===== config.mk =====
export PLATFORM = asap7
export DESIGN_NAME = memp_row_packer
export DESIGN_NICKNAME = d
export VERILOG_FILES = /design/src/rtl/memp_row_packer.sv
export SDC_FILE = /design/constraint.sdc
export NUM_CORES = 2
export LEC_CHECK = 0
export ABC_CLOCK_PERIOD_IN_PS = 5420
export CAP_MARGIN = 20
export CORE_AREA = 1 1 60.4 36.9
export CORNER = BC
export CTS_CLUSTER_SIZE = 12
export DETAILED_ROUTE_END_ITERATION = 12
export DIE_AREA = 0 0 61.4 37.9
export DONT_BUFFER_PORTS = 1
export SLEW_MARGIN = 30
export SYNTH_ARGS = -nofsm -noshare
export SYNTH_HDL_FRONTEND = slang
export SYNTH_SLANG_ARGS = --single-unit

===== constraint.sdc =====
# times in ps, capacitances in fF
create_clock -name clk -period 5420 [get_ports clk]
set_clock_uncertainty 15 [all_clocks]
set_input_delay 813 -clock clk [delete_from_list [all_inputs] [get_ports clk]]
set_output_delay 813 -clock clk [all_outputs]
set_load 2 [all_outputs]

===== src/rtl/memp_row_packer.sv =====
// memp_row_packer: packs a stream of scalar elements into no_of_units-wide rows
// and issues one-cycle row writes. Optional XOR checksum: MEMP_PACKER_CHECKSUM_EN.
module memp_row_packer #(
  parameter int                       element_width      = 64,
  parameter int                       no_of_units        = 8,
  parameter int                       address_width      = 20,
  parameter int                       number_of_elements = 72,
  parameter logic [address_width-1:0] base_address       = '0
) (
  input  logic                                  clk,
  input  logic                                  reset,
  input  logic                                  start,
  input  logic                                  in_valid,
  input  logic [element_width-1:0]              in_data,
  output logic                                  in_ready,
  output logic                                  write_enable,
  output logic [address_width-1:0]              output_write_address,
  output logic [no_of_units*element_width-1:0]  output_data,
  output logic                                  busy,
  output logic                                  finish,
  output logic [element_width-1:0]              checksum,
  output logic [1:0]                            dbg_state
);

  localparam int ROW_W  = no_of_units * element_width;
  localparam int LANE_W = (no_of_units > 1) ? $clog2(no_of_units) : 1;
  localparam int CNT_W  = $clog2(number_of_elements + 1);

  typedef enum logic [1:0] {
    S_IDLE  = 2'd0,
    S_FILL  = 2'd1,
    S_DRAIN = 2'd2
  } state_t;

  // Handshake: an element transfers on a rising edge where in_valid & in_ready.
  // in_ready is registered and is only ever high in FILL.
  state_t                   r_state;
  logic [LANE_W-1:0]        r_lane;
  logic [CNT_W-1:0]         r_count;
  logic [address_width-1:0] r_addr;
  logic [ROW_W-1:0]         r_assembly;
  logic                     r_in_ready;
  logic                     r_we;
  logic [address_width-1:0] r_wr_addr;
  logic [ROW_W-1:0]         r_wr_data;
  logic                     r_busy;
  logic                     r_finish;

  logic             w_accept;
  logic             w_last_lane;
  logic             w_last_elem;
  logic [ROW_W-1:0] w_row;

  assign w_accept    = r_in_ready & in_valid;
  assign w_last_lane = (r_lane == LANE_W'(no_of_units - 1));
  assign w_last_elem = (r_count == CNT_W'(number_of_elements - 1));

  // Assembly row with the incoming element merged into the current lane.
  always_comb begin
    w_row = r_assembly;
    for (int k = 0; k < no_of_units; k++) begin
      if (r_lane == LANE_W'(k)) begin
        w_row[k*element_width +: element_width] = in_data;
      end
    end
  end

  always_ff @(posedge clk or posedge reset) begin
    if (reset) begin
      r_state    <= S_IDLE;
      r_lane     <= '0;
      r_count    <= '0;
      r_addr     <= '0;
      r_assembly <= '0;
      r_in_ready <= 1'b0;
      r_we       <= 1'b0;
      r_wr_addr  <= '0;
      r_wr_data  <= '0;
      r_busy     <= 1'b0;
      r_finish   <= 1'b0;
    end else begin
      r_we <= 1'b0;
      case (r_state)
        S_IDLE: begin
          if (start) begin
            r_finish   <= 1'b0;
            r_lane     <= '0;
            r_count    <= '0;
            r_addr     <= base_address;
            r_assembly <= '0;
            r_in_ready <= 1'b1;
            r_busy     <= 1'b1;
            r_state    <= S_FILL;
          end
        end
        S_FILL: begin
          if (w_accept) begin
            r_count <= r_count + CNT_W'(1);
            if (w_last_lane || w_last_elem) begin
              r_wr_data  <= w_row;
              r_wr_addr  <= r_addr;
              r_we       <= 1'b1;
              r_addr     <= r_addr + address_width'(1);
              r_lane     <= '0;
              r_assembly <= '0;
            end else begin
              r_assembly <= w_row;
              r_lane     <= r_lane + LANE_W'(1);
            end
            if (w_last_elem) begin
              r_in_ready <= 1'b0;
              r_state    <= S_DRAIN;
            end
          end
        end
        S_DRAIN: begin
          // The final row write is on the bus during this cycle.
          r_busy   <= 1'b0;
          r_finish <= 1'b1;
          r_state  <= S_IDLE;
        end
        default: r_state <= S_IDLE;
      endcase
    end
  end

`ifdef MEMP_PACKER_CHECKSUM_EN
  logic [element_width-1:0] r_checksum;

  always_ff @(posedge clk or posedge reset) begin
    if (reset) begin
      r_checksum <= '0;
    end else if (r_state == S_IDLE && start) begin
      r_checksum <= '0;
    end else if (r_state == S_FILL && w_accept) begin
      r_checksum <= r_checksum ^ in_data;
    end
  end

  assign checksum = r_checksum;
`else
  assign checksum = '0;
`endif

  assign in_ready             = r_in_ready;
  assign write_enable         = r_we;
  assign output_write_address = r_wr_addr;
  assign output_data          = r_wr_data;
  assign busy                 = r_busy;
  assign finish               = r_finish;
  assign dbg_state            = r_state;

endmodule


==> flow_metrics.py <==
metrics = {
    "outcome": {
        "outcome": "complete, no violations",
    },
    "routing": {
        "vias": 55500,
        "wire_per_inst_microns": 3.28,
        "drtIter0Drc": 1586,
        "drc_errors": 0,
        "first_pass_iters": 4,
        "drt-vias-per-instance": 8.44,
        "ant_nets": 0,
        "routed_wirelength_microns": 21500,
    },
    "synthesis": {
        "synth-seq-cells": 1080,
        "avgSynthCellArea_sq_um": 0.146,
        "synth-seq-area-share": 0.512,
        "ys.flop_type": "DFFASRHQNx1",
        "syn-cell-area_sq_um": 800,
        "ys_async_sr_fraction": 1.00,
        "synth_cells": 5494,
        "yosysUniqueCellTypes": 34,
        "synth_warnings": 1,
    },
    "setup_path": {
        "worstPathArrival_ps": 1289,
        "crit_path_start_kind": "input port",
        "critical_path.cell_chain": "NAND2x1, OA31x2, OR2x2, AO21x2, BUFx6f, BUFx16f, BUFx3, OA211x2",
        "max_stage_delay_ps": 69,
        "end_kind": "flop",
        "required_ps": 5476,
        "crit_path_max_fanout": 83,
        "cp_slowest_cell": "OA211x2",
        "rrSetupSlack_ps": 4783,
        "crit_type": "in2reg",
    },
    "clocking": {
        "post_cts_resize_count": 0,
        "post-cts-setup-buffers": 0,
        "insertion_delay_ps": 87,
        "clkSinkCount": 1080,
        "ctsHoldBuffers": 0,
        "root_buffer": "BUFx16f",
        "cts_tree": "done",
        "cts_buffer_depth": 3,
        "path_clk_slew_ps": 11,
        "cts_made_buffers": 99,
        "htree_levels": 3,
    },
    "finish": {
        "synthToLayoutAreaGrowth_pct": 9.12,
        "multiInputGateArea_sq_um": 318,
        "layout_common_cells": "DFFASRHQNx1, TIEHIx1, NAND2x1",
        "nNetsFinal": 6234,
        "n_fill_cell": 9983,
        "drive_above_1_share": 0.176,
        "utilization": 0.413,
        "ff_latch_area_sq_um": 409,
        "diodes": 0,
    },
    "place": {
        "portBuffers": 0,
        "preCtsSetupSlack_ps": 4191,
        "hpwl_microns": 13500,
        "gp_congestion": 0.557,
    },
    "die": {
        "fp.dieW_microns": 61.4,
        "rows": 132,
        "die_h_microns": 37.9,
        "ios": 670,
        "dieArea_sq_um": 2330,
        "start_util": 0.378,
        "core_sq_um": 2120,
    },
    "sta": {
        "fin_tns_setup_ps": 0,
        "final-max-slew-violation-count": 0,
        "worst_slack_ps": 4187,
        "worstMarginPinSlew_ps": 255,
        "min_period_ps": 1233,
        "fmax_mhz": 811,
        "rsz0062_at_grt": "false",
        "finalHoldViolations": 0,
        "hold_slack_ps": 23.0,
        "relSlewSlack": 0.203,
        "setup_viol": 0,
        "post-route-period-util": 0.228,
    },
    "pwr": {
        "p_leak_nw": 421,
        "power.density_nw_per_um2": 1940,
        "vdd.ir_drop.worst_uv": 728,
        "total_power_mw": 1.69,
    },
    "flow_run": {
        "maxCapViolCount": 0,
    },
    "global_routing": {
        "grt_pass1_wl_microns": 31000,
        "grt_max_degree": 130,
        "grt_overflow_total": 0,
        "grt_pass1_vias": 47500,
        "grt_use_total": 0.107,
    },
    "worst_hold_path": {
        "min_path_type": "reg2reg",
    },
}
through the flow:
step	std cells	area, sq um
6_report	6569	872
5_1_grt	6569	872
4_1_cts	6552	867
3_5_place_dp	6446	821
3_3_place_gp	6445	821
2_1_floorplan	6636	850
critical path, delay by kind of cell:
family	cells	cell delay (ps)
and+or+nand+nor	2	49
AOI/OAI and AO/OA	3	167
buffers and inverters	3	129
state kept, by name, indices dropped and copies added, names as in the netlist:
register / cells
r_addr: 20
r_lane: 3
write_enable: 1
output_write_address: 20
busy: 1
in_ready: 1
r_count: 7
output_data: 512
r_assembly: 512
finish: 1
dbg_state: 2
report_power, final:
group	internal, mW	total (mW)	switching [mW]
Clock	0.249	0.372	0.124
Combinational	0.311	0.683	0.372
Sequential	0.514	0.635	0.120
path summary, 6_finish.rpt:
kind                                    from               end  depth (start not counted)
worst min register to register    r_addr[19]        r_addr[19]                          1
max in group asynchronous              reset  output_data[182]                          5
worst min-delay path              r_addr[19]        r_addr[19]                          1
worst max register to register  dbg_state[0]  output_data[494]                         10
min in group asynchronous              reset   r_assembly[467]                          1
worst max-delay path                   start   r_assembly[282]                          8
metal layers:
metal,global-route usage,wire length [microns]
M5,0.0218,770
M7,0,0
M3,0.205,10000
M6,0.000554,11
M2,0.270,8330
M4,0.0297,2380
cells in the mapped netlist, types with 87 or more instances:
library cell  count  share of area
AND3x1           87         0.0095
AND4x1          322          0.041
AO21x1          264          0.029
AOI21x1         526          0.077
BUFx2           603          0.055
DFFASRHQNx1    1080           0.51
INVx1           561          0.031
NAND2x1         778          0.085
NOR2x1          265          0.029
OA211x2         454          0.066
OA21x2          141          0.018
OR2x2           264          0.029
cell type report:
class                   count  area share
tie cells                1144      0.0574
multi-input cells        3189       0.364
inverters                 563      0.0284
repair buffers             89      0.0152
clock buffers             100      0.0500
flip-flops and latches   1080       0.469
well taps                 398      0.0133
clock inverters             6     0.00247
cell families (layout without fill, tap and decap cells):
family	after synthesis	in the layout	share of synthesized area
AOI/OAI and AO/OA	1411	1411	0.194
xor gates and xnor gates	1	1	0.000201
buffers and inverters	1223	758	0.0921
DFF	1080	1080	0.512
other	2	1144	0.000109
and+or+nand+nor	1777	1777	0.201
No activity file was read; power rests on OpenSTA's default activity.
